--- config.mk ---
export PLATFORM = ihp-sg13g2
export DESIGN_NAME = chip8_alu_seq
export DESIGN_NICKNAME = d
export VERILOG_FILES = /design/src/rtl/chip8_alu_seq.sv
export SDC_FILE = /design/constraint.sdc
export NUM_CORES = 1
export LEC_CHECK = 0
export BUFFER_PORTS_ARGS = -buffer_cell sg13g2_buf_4
export CORE_UTILIZATION = 54
export DETAILED_ROUTE_END_ITERATION = 8
export GPL_ROUTABILITY_DRIVEN = 0
export GPL_TIMING_DRIVEN = 1
export PLACE_DENSITY = 0.74
export SETUP_SLACK_MARGIN = 0.5
export SYNTH_ARGS = -nofsm -noshare
export SYNTH_HDL_FRONTEND = slang
export SYNTH_SLANG_ARGS = --single-unit
--- constraint.sdc ---
create_clock -name clk -period 2.03 [get_ports clk]
set_input_delay 0.1015 -clock clk [delete_from_list [all_inputs] [get_ports clk]]
set_output_delay 0.1015 -clock clk [all_outputs]
set_load 0.01 [all_outputs]
--- src/rtl/chip8_alu_seq.sv ---
// CHIP-8 execute-stage sequencer: owns V0-VF, issues 6XNN/7XNN/8XYN
// to a clocked ALU, waits out its latency and writes back Vx and VF.
module chip8_alu_seq #(
    parameter int ALU_LATENCY = 1
) (
    input  logic        clk,
    input  logic        rst_n,
    input  logic [15:0] instr,
    input  logic        instr_valid,
    output logic        instr_ready,
    output logic [7:0]  alu_op1,
    output logic [7:0]  alu_op2,
    output logic [3:0]  alu_opcode,
    input  logic [7:0]  alu_out,
    input  logic        alu_carry,
    input  logic        alu_err,
    output logic        done,
    output logic        err,
    input  logic [3:0]  dbg_addr,
    output logic [7:0]  dbg_data
);

    typedef enum logic [2:0] {
        IDLE,
        ISSUE,
        WAIT,
        WB,
        FLAG,
        REJECT
    } state_t;

    localparam logic [2:0] LAT = 3'(ALU_LATENCY);

    state_t      state_q, state_d;
    logic [15:0] ir_q, ir_d;
    logic [7:0]  regs_q [16];
    logic [7:0]  regs_d [16];
    logic [7:0]  op1_q, op1_d;
    logic [7:0]  op2_q, op2_d;
    logic [3:0]  opc_q, opc_d;
    logic [2:0]  cnt_q, cnt_d;
    logic        carry_q, carry_d;
    logic        pend_q, pend_d;
    logic        perr_q, perr_d;
    logic        done_q, err_q;

    logic [3:0] top, rx, ry, rn;
    logic [7:0] nn;
    logic       flag_op;

    assign top = ir_q[15:12];
    assign rx  = ir_q[11:8];
    assign ry  = ir_q[7:4];
    assign rn  = ir_q[3:0];
    assign nn  = ir_q[7:0];

    always_comb begin
        flag_op = 1'b0;
        if (top == 4'h8) begin
            unique case (rn)
                4'h4, 4'h5, 4'h6, 4'h7, 4'hE: flag_op = 1'b1;
                default:                      flag_op = 1'b0;
            endcase
        end
    end

    always_comb begin
        state_d = state_q;
        ir_d    = ir_q;
        regs_d  = regs_q;
        op1_d   = op1_q;
        op2_d   = op2_q;
        opc_d   = opc_q;
        cnt_d   = cnt_q;
        carry_d = carry_q;
        pend_d  = 1'b0;
        perr_d  = 1'b0;
        unique case (state_q)
            IDLE: begin
                if (instr_valid) begin
                    ir_d = instr;
                    unique case (instr[15:12])
                        4'h6:       state_d = WB;
                        4'h7, 4'h8: state_d = ISSUE;
                        default:    state_d = REJECT;
                    endcase
                end
            end
            ISSUE: begin
                op1_d   = regs_q[rx];
                op2_d   = (top == 4'h7) ? nn : regs_q[ry];
                opc_d   = (top == 4'h7) ? 4'h4 : rn;
                cnt_d   = LAT;
                state_d = WAIT;
            end
            WAIT: begin
                cnt_d = cnt_q - 3'd1;
                if (cnt_q == 3'd1) begin
                    state_d = WB;
                end
            end
            WB: begin
                if (top == 4'h6) begin
                    regs_d[rx] = nn;
                    pend_d     = 1'b1;
                    state_d    = IDLE;
                end else if (top == 4'h8 && alu_err) begin
                    pend_d  = 1'b1;
                    perr_d  = 1'b1;
                    state_d = IDLE;
                end else begin
                    regs_d[rx] = alu_out;
                    carry_d    = alu_carry;
                    if (flag_op) begin
                        state_d = FLAG;
                    end else begin
                        pend_d  = 1'b1;
                        state_d = IDLE;
                    end
                end
            end
            // VF write lands after WB so the flag wins when X==F
            FLAG: begin
                regs_d[15] = {7'b0, carry_q};
                pend_d     = 1'b1;
                state_d    = IDLE;
            end
            REJECT: begin
                pend_d  = 1'b1;
                perr_d  = 1'b1;
                state_d = IDLE;
            end
            default: state_d = IDLE;
        endcase
    end

    always_ff @(posedge clk or negedge rst_n) begin
        if (!rst_n) begin
            state_q <= IDLE;
            ir_q    <= '0;
            for (int i = 0; i < 16; i++) begin
                regs_q[i] <= '0;
            end
            op1_q   <= '0;
            op2_q   <= '0;
            opc_q   <= '0;
            cnt_q   <= '0;
            carry_q <= 1'b0;
            pend_q  <= 1'b0;
            perr_q  <= 1'b0;
            done_q  <= 1'b0;
            err_q   <= 1'b0;
        end else begin
            state_q <= state_d;
            ir_q    <= ir_d;
            regs_q  <= regs_d;
            op1_q   <= op1_d;
            op2_q   <= op2_d;
            opc_q   <= opc_d;
            cnt_q   <= cnt_d;
            carry_q <= carry_d;
            pend_q  <= pend_d;
            perr_q  <= perr_d;
            done_q  <= pend_q;
            err_q   <= perr_q;
        end
    end

    assign instr_ready = (state_q == IDLE);
    assign alu_op1     = op1_q;
    assign alu_op2     = op2_q;
    assign alu_opcode  = opc_q;
    assign done        = done_q;
    assign err         = err_q;
    assign dbg_data    = regs_q[dbg_addr];

endmodule

==> results of run 1 <==
==> synth_stat cells (4+ instances only) <==
cell type and n:
sg13g2_buf_2 35, sg13g2_buf_8 6, sg13g2_nand3_1 44, sg13g2_a22oi_1 10
sg13g2_nand2b_1 20, sg13g2_a221oi_1 4, sg13g2_a21oi_1 19, sg13g2_or2_1 6
sg13g2_nor2_1 13, sg13g2_mux4_1 94, sg13g2_inv_1 14, sg13g2_a21o_1 6
sg13g2_buf_4 18, sg13g2_o21ai_1 54, sg13g2_nor3_1 5, sg13g2_dfrbpq_1 175
sg13g2_and2_1 10, sg13g2_mux2_1 148, sg13g2_nand2_1 65, sg13g2_nor2b_1 14
sg13g2_buf_1 34, sg13g2_nand4_1 14
==> worst paths after layout <==
| check | from | end | slack [ns] | depth (start not counted) |
|---|---|---|---|---|
| worst max-delay path | ir_q[8] | alu_op1[3] | 0.52 | 6 |
| worst min-delay path | alu_err | pend_q | 0.07 | 5 |
| worst max register to register | ir_q[8] | alu_op1[3] | 0.52 | 6 |
| worst min register to register | perr_q | err | 0.19 | 0 |
| max in group asynchronous | rst_n | alu_opcode[3] | 1.01 | 5 |
| min in group asynchronous | rst_n | regs_q[7] | 0.33 | 2 |
==> registers in the layout, summed over array words and instances, names as in the netlist <==
signal	cells
alu_op2	8
carry_q	1
err	1
regs_q	128
ir_q	16
pend_q	1
alu_opcode	4
cnt_q	3
done	1
alu_op1	8
state_q	3
perr_q	1
==> power groups by stage <==
stage | clock network [uW] | logic (uW) | registers [uW]
6_report | 3540 | 5610 | 7740
3_5_place_dp | 0 | 5470 | 7730
3_3_place_gp | 0 | 5360 | 7650
4_1_cts | 3520 | 5540 | 7700
2_1_floorplan | 0 | 4320 | 7250
5_1_grt | 3670 | 5960 | 7860
==> kinds of logic after synthesis <==
| family | Yosys count |
|---|---|
| flip-flops | 175 |
| multiplexers | 242 |
| AND/OR/NAND/NOR | 201 |
| buffers and inverters | 108 |
| AO/OA/AOI/OAI | 93 |
==> cell usage in the layout, fill, tap and decap left out, types with 20 or more instances in the layout <==
cell type,netlist,layout
sg13g2_buf_1,34,97
sg13g2_buf_2,35,22
sg13g2_buf_4,18,78
sg13g2_buf_8,6,37
sg13g2_dfrbpq_1,175,174
sg13g2_inv_1,14,29
sg13g2_mux2_1,148,147
sg13g2_mux4_1,94,94
sg13g2_nand2_1,65,65
sg13g2_nand2b_1,20,20
sg13g2_nand3_1,44,44
sg13g2_o21ai_1,54,54
==> worst min-delay path: cells and delay by family <==
kind	cells	cell delay (ns)
buffers and inverters	2	0.10
and+or+nand+nor	1	0.04
AOI/OAI and AO/OA	2	0.15
==> what timing repair did <==
item / in CTS / in global routing
pin swaps: 2 / 2
setup buffers: 18 / 2
hold buffers: 19 / 0
endpoints found under the hold margin: 22 / 0
endpoints found under the setup margin: 96 / 33
resized for setup: 6 / 6
==> metrics by stage <==
stage / worst slack [ns] / cells
after global routing: 0.462 / 1010
after global placement: 0.287 / 907
after floorplan: 0.903 / 819
after CTS: 0.504 / 1008
after detailed placement: 0.230 / 907
final: 0.523 / 1010
==> routing by layer <==
metal | vias up | GRT usage (%)
Metal1 | 3648 | -
Metal2 | 3815 | 27.8
Metal3 | 342 | 18.5
Metal4 | 8 | 1.08
Metal5 | - | 0
==> final cells by class <==
type	count	area, um2
clock buffer	49	1500
clock inverter	15	81.6
fill	1453	11900
inverter	15	83.5
multi-input combinational	536	8930
sequential	175	8570
timing repair buffer	220	2440
==> impl_metrics.toml, run 1 <==
[status]
outcome = "finished, violations left"
violations = "fanout limit"

[sta]
setup_repair_after_global_routing_missed_its_margin = "yes"
fin_crit_sh_pct = 74.2
maxClockFrequency_ghz = 0.663
final.setup_skew_ns = 0.00579
max_slew_margin_pct = 82.4
setup_viol = 0
finalCriticalPeriod_ns = 1.51
worst_margin_slew_ns = 0.442
total_negative_slack_ns = 0
drv_slew = 0
fanout_violations = 1
finalHoldViolCount = 0
fin_worst_hold_slack_ns = 0.0711

[global_route]
globalRouteTotalUtil_pct = 11.6
grt_remaining_overflow = 0
grt_pass1_vias = 7966
pin_count_of_the_biggest_net_entering_global_routing = 17
grt_antenna_before_repair = 0
global_route_wire_length_before_repair_um = 62800

[critical_path]
worstPathCellList = "buf_2, buf_1, mux4_1, mux2_1, nand3_1, nand3_1"
path_max_fanout = 8
cp_num_buf_inv = 2
critPathArrivalTime_ns = 1.76
critPathRequiredTime_ns = 2.28
crit_path_frequent_cell = "sg13g2_nand3_1"
crit_path_max_incr_delay_ns = 0.30
critical-path-top-delay-family = "buffers and inverters"
crit_type = "register to register"
start_kind = "register"
critical-path-slowest-cell = "sg13g2_mux4_1"
cp-end-kind = "register"

[cts]
clock_sinks = 175
worstSkewPairLatency_ns = 0.37
cts_htree_levels = 5
root_buffer = "sg13g2_buf_8"
clk_transition_reported_paths_ns = 0.03
clock_tree_from_tritoncts = "built"
cts_buffers = 49
clock_tree_buf_depth = 3

[route]
postRouteAntennaNets = 0
drcViolationCount = 0
highest-signal-layer = "Metal5"
route.detailed.vias_per_inst = 7.74
routed-wl-metal3_um = 19200
drt-total-wl_um = 42200
dr_total_vias = 7813
post_drt_wl_per_cell_um = 41.8
drtIter0Drc = 516
wl_metal2_um = 20300
drt_pass1_iterations = 5
metal4WireLength_um = 2690

[power_and_ir_drop]
leakagePower_uw = 0.933
power_frac_seq_pct = 45.8
internal_power_uw = 12400
power.net_switching_uw = 4530
pwr-share-clk_pct = 21.0
vdd_ir_drop_max_mv = 6.61
power_density_nw_per_um2 = 782
post-layout-total-power_uw = 16900
power_frac_comb_pct = 33.2
p_sw_share_pct = 26.8

[floorplan]
die-width_um = 220
row_count = 48
fp.dieArea_um2 = 48500
num_tap_cells = 0
starting_density_pct = 55.3
io_pins = 64
dieHeight_um = 220
fp.coreArea_um2 = 33500

[layout]
finish.net_count = 1030
final_layout_size_suffix_gt1_share_pct = 15.9
finalInstanceArea_um2 = 21600
syn2layout_area_growth_pct = 16.5
diodes = 0
post-route-util_pct = 64.4

[logic_synthesis]
post_synthesis_share_of_cell_area_spent_on_xor_and_xnor_gates_pct = 0
synth_fp_nets = 852
synth.area.mux_share_pct = 33.8
syn-cell-area_um2 = 18500
avgSynthCellArea_um2 = 22.6
synth_warnings = 1
post_synth_inst_count = 819
synth_top_area_share_pct = 46.2
synth_compound_area_share_pct = 4.88
post_synthesis_simple_gate_area_fraction_pct = 9.43
yosysSeqAreaShare_pct = 46.2
synth_top_area_cell = "sg13g2_dfrbpq_1"
main_combinational_cell_family_by_area_after_synthesis = "multiplexers"
synth_cell_type_count = 31
register_bit_count_reported_by_yosys = 175
synth_area_leaders = "sg13g2_dfrbpq_1 46%, sg13g2_mux4_1 19%, sg13g2_mux2_1 14%"
synthFlopType = "sg13g2_dfrbpq_1"

[placed_design]
port_buffers = 63
placed_area_um2 = 19400
dp_hpwl_um = 30700

[job]
max-cap-violations = 0

[min_path]
min_path_type = "input port to register"
Note: power is estimated with default switching activity, not from simulation.
==> run 2: changes to the inputs <==
--- a/config.mk
+++ b/config.mk
@@ -10,7 +10,7 @@
 export DETAILED_ROUTE_END_ITERATION = 8
 export GPL_ROUTABILITY_DRIVEN = 0
 export GPL_TIMING_DRIVEN = 1
-export PLACE_DENSITY = 0.74
+export PLACE_DENSITY = 0.77
 export SETUP_SLACK_MARGIN = 0.5
 export SYNTH_ARGS = -nofsm -noshare
 export SYNTH_HDL_FRONTEND = slang
==> constraint.sdc (replaced) <==
create_clock -name clk -period 1.33 [get_ports clk]
set_input_delay 0.0665 -clock clk [delete_from_list [all_inputs] [get_ports clk]]
set_output_delay 0.0665 -clock clk [all_outputs]
set_load 0.01 [all_outputs]
==> impl_metrics.toml, run 2 (synthesis gave the netlist of run 1 again) <==
[critical_path]
critPathRequiredTime_ns = 1.56
worstPathCellList = "nor2b_2, and2_2, and2_2, buf_1, nand3_1, buf_4, mux2_1"
critical-path-slowest-cell = "sg13g2_dfrbpq_1"
critical-path-top-delay-family = "simple AND/OR/NAND/NOR gates"
cp_num_buf_inv = 2
crit_path_max_incr_delay_ns = 0.19
cp-end-kind = "register"
start_kind = "register"
path_max_fanout = 5
critPathArrivalTime_ns = 1.56
crit_type = "register to register"
crit_path_frequent_cell = "sg13g2_and2_2"

[power_and_ir_drop]
vdd_ir_drop_max_mv = 14.3
power_frac_comb_pct = 42.8
power.net_switching_uw = 9160
post-layout-total-power_uw = 31000
p_sw_share_pct = 29.5
power_density_nw_per_um2 = 1220
power_frac_seq_pct = 39.3
internal_power_uw = 21800
pwr-share-clk_pct = 18.0
leakagePower_uw = 0.827

[floorplan]
dieHeight_um = 220
die-width_um = 220
row_count = 48
num_tap_cells = 0
fp.coreArea_um2 = 33500
starting_density_pct = 55.3
io_pins = 64
fp.dieArea_um2 = 48500

[route]
dr_total_vias = 9863
post_drt_wl_per_cell_um = 51.9
drt_pass1_iterations = 5
metal4WireLength_um = 9370
postRouteAntennaNets = 0
wl_metal2_um = 27200
drtIter0Drc = 1172
routed-wl-metal3_um = 23300
drt-total-wl_um = 60000
route.detailed.vias_per_inst = 8.52
drcViolationCount = 0

[cts]
clock_sinks = 175
clock_tree_from_tritoncts = "built"
root_buffer = "sg13g2_buf_8"
cts_buffers = 49
clock_tree_buf_depth = 3
worstSkewPairLatency_ns = 0.39
clk_transition_reported_paths_ns = 0.03
cts_htree_levels = 5

[layout]
regMostFlops = "regs_q"
syn2layout_area_growth_pct = 36.5
finalInstanceArea_um2 = 25300
diodes = 0
most-common-layout-cells = "140 x sg13g2_buf_1, 139 x sg13g2_mux2_1, 115 x sg13g2_dfrbpq_2, 106 x sg13g2_buf_8, 94 x sg13g2_mux4_1"
largest_register_ffs = 128
final_common_cell = "sg13g2_buf_1"
final_cells = 1157
layout.filler_cells = 1050
finish.net_count = 1177
reg.largest.list = "regs_q: 128 flops, ir_q: 16 flops"
final_layout_size_suffix_gt1_share_pct = 39.8

[placed_design]
post-place-cells = 948
detailedPlace.worstSlack_ns = 0.0249
placed_area_um2 = 20200
dp_hpwl_um = 32400
port_buffers = 63

[global_route]
grt_pass1_vias = 8790
global_route_wire_length_before_repair_um = 73500
grt_antenna_before_repair = 0
globalRouteTotalUtil_pct = 13.6
grt_remaining_overflow = 0
pin_count_of_the_biggest_net_entering_global_routing = 17

[min_path]
min_path_type = "input port to async pin"

[status]
violations = "fanout limit, setup timing"
outcome = "finished, violations left"

[sta]
setup_repair_after_global_routing_missed_its_margin = "yes"
finalCriticalPeriod_ns = 1.33
finalHoldViolCount = 0
max_slew_margin_pct = 88.5
setup_viol = 1
drv_slew = 0
fanout_violations = 1
final.setup_skew_ns = 0.0250
fin_crit_sh_pct = 100
maxClockFrequency_ghz = 0.749
worst_margin_slew_ns = 0.287
final_critical_path_setup_slack_ns = -0.00468
total_negative_slack_ns = -0.00468

[job]
max-cap-violations = 0
-- run 2: changes by cell type in the layout (fill, tap and decap cells not counted), sizes merged --
cell	delta
buf	+147
-- run 2: per-stage QoR --
step | hold WS [ns] | util, %
5_1_grt | 0.0116 | 75.5
2_1_floorplan | 0.164 | -
4_1_cts | 0.0141 | 71.9
6_report | 0.0315 | 75.5
3_3_place_gp | 0.184 | 60.2
3_5_place_dp | 0.184 | 60.2
-- run 2: final cells by class --
type                       count  area, um2  share of cell area (%)
inverter                      15        107                   0.423
timing repair buffer         367       5590                    22.1
sequential                   175       8780                    34.7
multi-input combinational    536       9240                    36.5
clock inverter                15       81.6                   0.323
clock buffer                  49       1500                    5.94
-- run 2: per-layer routing --
metal   global-route usage [%]  vias up  share of wire (%)
Metal3                    19.6     1043                 39
Metal4                    2.00       24                 16
Metal2                    34.8     4834                 45
Metal5                       0        -               0.29
Metal1                       -     3962                  -
-- run 2: final timing paths --
kind                            start          to  slack, ns  cells after the start
setup / recovery           state_q[1]  regs_q[10]     -0.005                      7
hold / removal                  rst_n  regs_q[80]       0.03                      2
setup reg to reg           state_q[1]  regs_q[10]     -0.005                      7
hold reg to reg                pend_q        done       0.19                      0
max in group asynchronous       rst_n  alu_op1[5]       0.80                      4
min in group clk           alu_out[1]  regs_q[73]       0.08                      4
-- run 2: timing repair --
item / in CTS / in global routing
setup endpoints to repair: 182 / 182
setup buffers: 81 / 45
gates resized for setup: 265 / 121
pin swaps: 41 / 43
hold buffers: 19 / 0
hold endpoints to repair: 20 / 0
-- run 2: power groups by stage --
stage	Sequential, uW	Clock (uW)	Combinational, uW
floorplan	11100	0	7340
global placement	11600	0	8610
detailed placement	11700	0	8860
CTS	11800	5340	10900
global route	12300	5750	13600
finish	12200	5570	13300
==> run 3: changes to the inputs <==
--- a/config.mk
+++ b/config.mk
@@ -6,6 +6,7 @@
 export NUM_CORES = 1
 export LEC_CHECK = 0
 export BUFFER_PORTS_ARGS = -buffer_cell sg13g2_buf_4
+export CORE_ASPECT_RATIO = 1.5
 export CORE_UTILIZATION = 54
 export DETAILED_ROUTE_END_ITERATION = 8
 export GPL_ROUTABILITY_DRIVEN = 0
==> impl_metrics.toml, run 3 (synthesis gave the netlist of run 1 again) <==
[global_route]
grt_antenna_before_repair = 0
grt_pass1_vias = 9052
grt_remaining_overflow = 0
pin_count_of_the_biggest_net_entering_global_routing = 17
global_route_wire_length_before_repair_um = 78700
globalRouteTotalUtil_pct = 14.6

[status]
violations = "fanout limit, setup timing"
outcome = "finished, violations left"

[critical_path]
cp-end-kind = "register"
crit_path_max_incr_delay_ns = 0.19
start_kind = "register"
crit_type = "register to register"
path_max_fanout = 7
critical-path-top-delay-family = "simple AND/OR/NAND/NOR gates"
critPathRequiredTime_ns = 1.58
critPathArrivalTime_ns = 1.63
critical-path-slowest-cell = "sg13g2_dfrbpq_2"
cp_num_buf_inv = 3
worstPathCellList = "nor2b_2, nand3_1, and2_2, buf_8, nand3_1, buf_2, buf_8, mux2_1"

[layout]
layout.filler_cells = 942
largest_register_ffs = 128
finalInstanceArea_um2 = 25900
syn2layout_area_growth_pct = 39.7
reg.largest.list = "regs_q: 128 flops, ir_q: 16 flops"
final_cells = 1204
finish.net_count = 1224
final_common_cell = "sg13g2_buf_1"
regMostFlops = "regs_q"
post-route-util_pct = 77.1
most-common-layout-cells = "173 x sg13g2_buf_1, 146 x sg13g2_mux2_1, 123 x sg13g2_dfrbpq_2, 99 x sg13g2_buf_8, 94 x sg13g2_mux4_1"
final_layout_size_suffix_gt1_share_pct = 40.0
diodes = 0

[cts]
cts_buffers = 49
clock_tree_from_tritoncts = "built"
clk_transition_reported_paths_ns = 0.03
cts_htree_levels = 5
worstSkewPairLatency_ns = 0.39
clock_tree_buf_depth = 3
root_buffer = "sg13g2_buf_8"
clock_sinks = 175

[power_and_ir_drop]
power_frac_seq_pct = 39.2
power.net_switching_uw = 9460
p_sw_share_pct = 30.3
leakagePower_uw = 0.820
vdd_ir_drop_max_mv = 55.4
post-layout-total-power_uw = 31200
power_density_nw_per_um2 = 1200
pwr-share-clk_pct = 18.2
power_frac_comb_pct = 42.7
internal_power_uw = 21700

[sta]
final_critical_path_setup_slack_ns = -0.0492
finalCriticalPeriod_ns = 1.38
setup_viol = 20
setup_repair_after_global_routing_missed_its_margin = "yes"
max_slew_margin_pct = 88.1
fanout_violations = 1
fin_worst_hold_slack_ns = 0.0690
drv_slew = 0
maxClockFrequency_ghz = 0.725
fin_crit_sh_pct = 104
worst_margin_slew_ns = 0.299
final.setup_skew_ns = 0.0235
finalHoldViolCount = 0

[route]
drt_pass1_iterations = 5
drtIter0Drc = 1375
post_drt_wl_per_cell_um = 53.6
route.detailed.vias_per_inst = 8.61
dr_total_vias = 10362
drt-total-wl_um = 64600
drcViolationCount = 0
postRouteAntennaNets = 0

[placed_design]
dp_hpwl_um = 33900
port_buffers = 63
placed_area_um2 = 20300
post-place-cells = 950

[floorplan]
die-width_um = 186
fp.coreArea_um2 = 33600
io_pins = 64
row_count = 59
fp.dieArea_um2 = 48800
dieHeight_um = 262
starting_density_pct = 55.2
num_tap_cells = 0

[min_path]
min_path_type = "input port to async pin"

[job]
max-cap-violations = 0
==> run 3: changes by cell type in the layout (fill, tap and decap cells not counted), sizes merged <==
cell         delta
buf            +48
dlygate4sd3     -1
==> run 3: worst reg2reg max path: stages, from the launching register on <==
cell	delay (ns)
sg13g2_dfrbpq_2	0.19
sg13g2_nor2b_2	0.13
sg13g2_nand3_1	0.19
sg13g2_and2_2	0.19
sg13g2_buf_8	0.10
sg13g2_nand3_1	0.08
sg13g2_buf_2	0.12
sg13g2_buf_8	0.09
sg13g2_mux2_1	0.17
==> run 3: routing by layer <==
| metal | GRT usage [%] | vias up | wire, um |
|---|---|---|---|
| Metal1 | - | 4044 | - |
| Metal2 | 37.6 | 5082 | 29200 |
| Metal3 | 19.0 | 1199 | 23000 |
| Metal4 | 3.92 | 37 | 11900 |
| Metal5 | 0 | - | 393 |
==> run 3: timing repair <==
item / in CTS / in global routing
pin swaps: 52 / 48
hold buffers: 18 / 0
setup endpoints to repair: 180 / 182
hold endpoints to repair: 20 / 0
setup buffers: 79 / 93
gates resized for setup: 281 / 115
==> run 3: path summary, 6_finish.rpt <==
path                       startpoint     endpoint  slack, ns  depth (start not counted)
min reg2reg                    pend_q         done       0.20                          0
max in group asynchronous       rst_n   alu_op1[5]       0.77                          3
min in group clk              alu_err   state_q[2]       0.08                          6
max                          ir_q[15]   regs_q[88]      -0.05                          8
max reg2reg                  ir_q[15]   regs_q[88]      -0.05                          8
min                             rst_n  regs_q[113]       0.07                          2
==> run 3: cell type report <==
class | count | area [um2] | share of cell area [%]
multi-input combinational | 536 | 9220 | 35.6
sequential | 175 | 8800 | 34.0
clock buffer | 49 | 1500 | 5.81
timing repair buffer | 414 | 6190 | 23.9
clock inverter | 15 | 81.6 | 0.315
inverter | 15 | 109 | 0.420
==> run 3: stage by stage <==
stage / worst slack, ns / TNS, ns
after floorplan: 0.207 / 0
after global placement: 0.0494 / 0
after detailed placement: -0.00815 / -0.00855
after CTS: 0.0799 / 0
after global routing: -0.0883 / -1.76
final: -0.0492 / -0.293
==> run 3: power by group through the flow <==
stage	Sequential (uW)	Clock, uW	Combinational (uW)
4_1_cts	11900	5400	11000
3_5_place_dp	11800	0	8860
6_report	12200	5660	13300
2_1_floorplan	11100	0	7340
5_1_grt	12300	5800	13700
3_3_place_gp	11700	0	8630
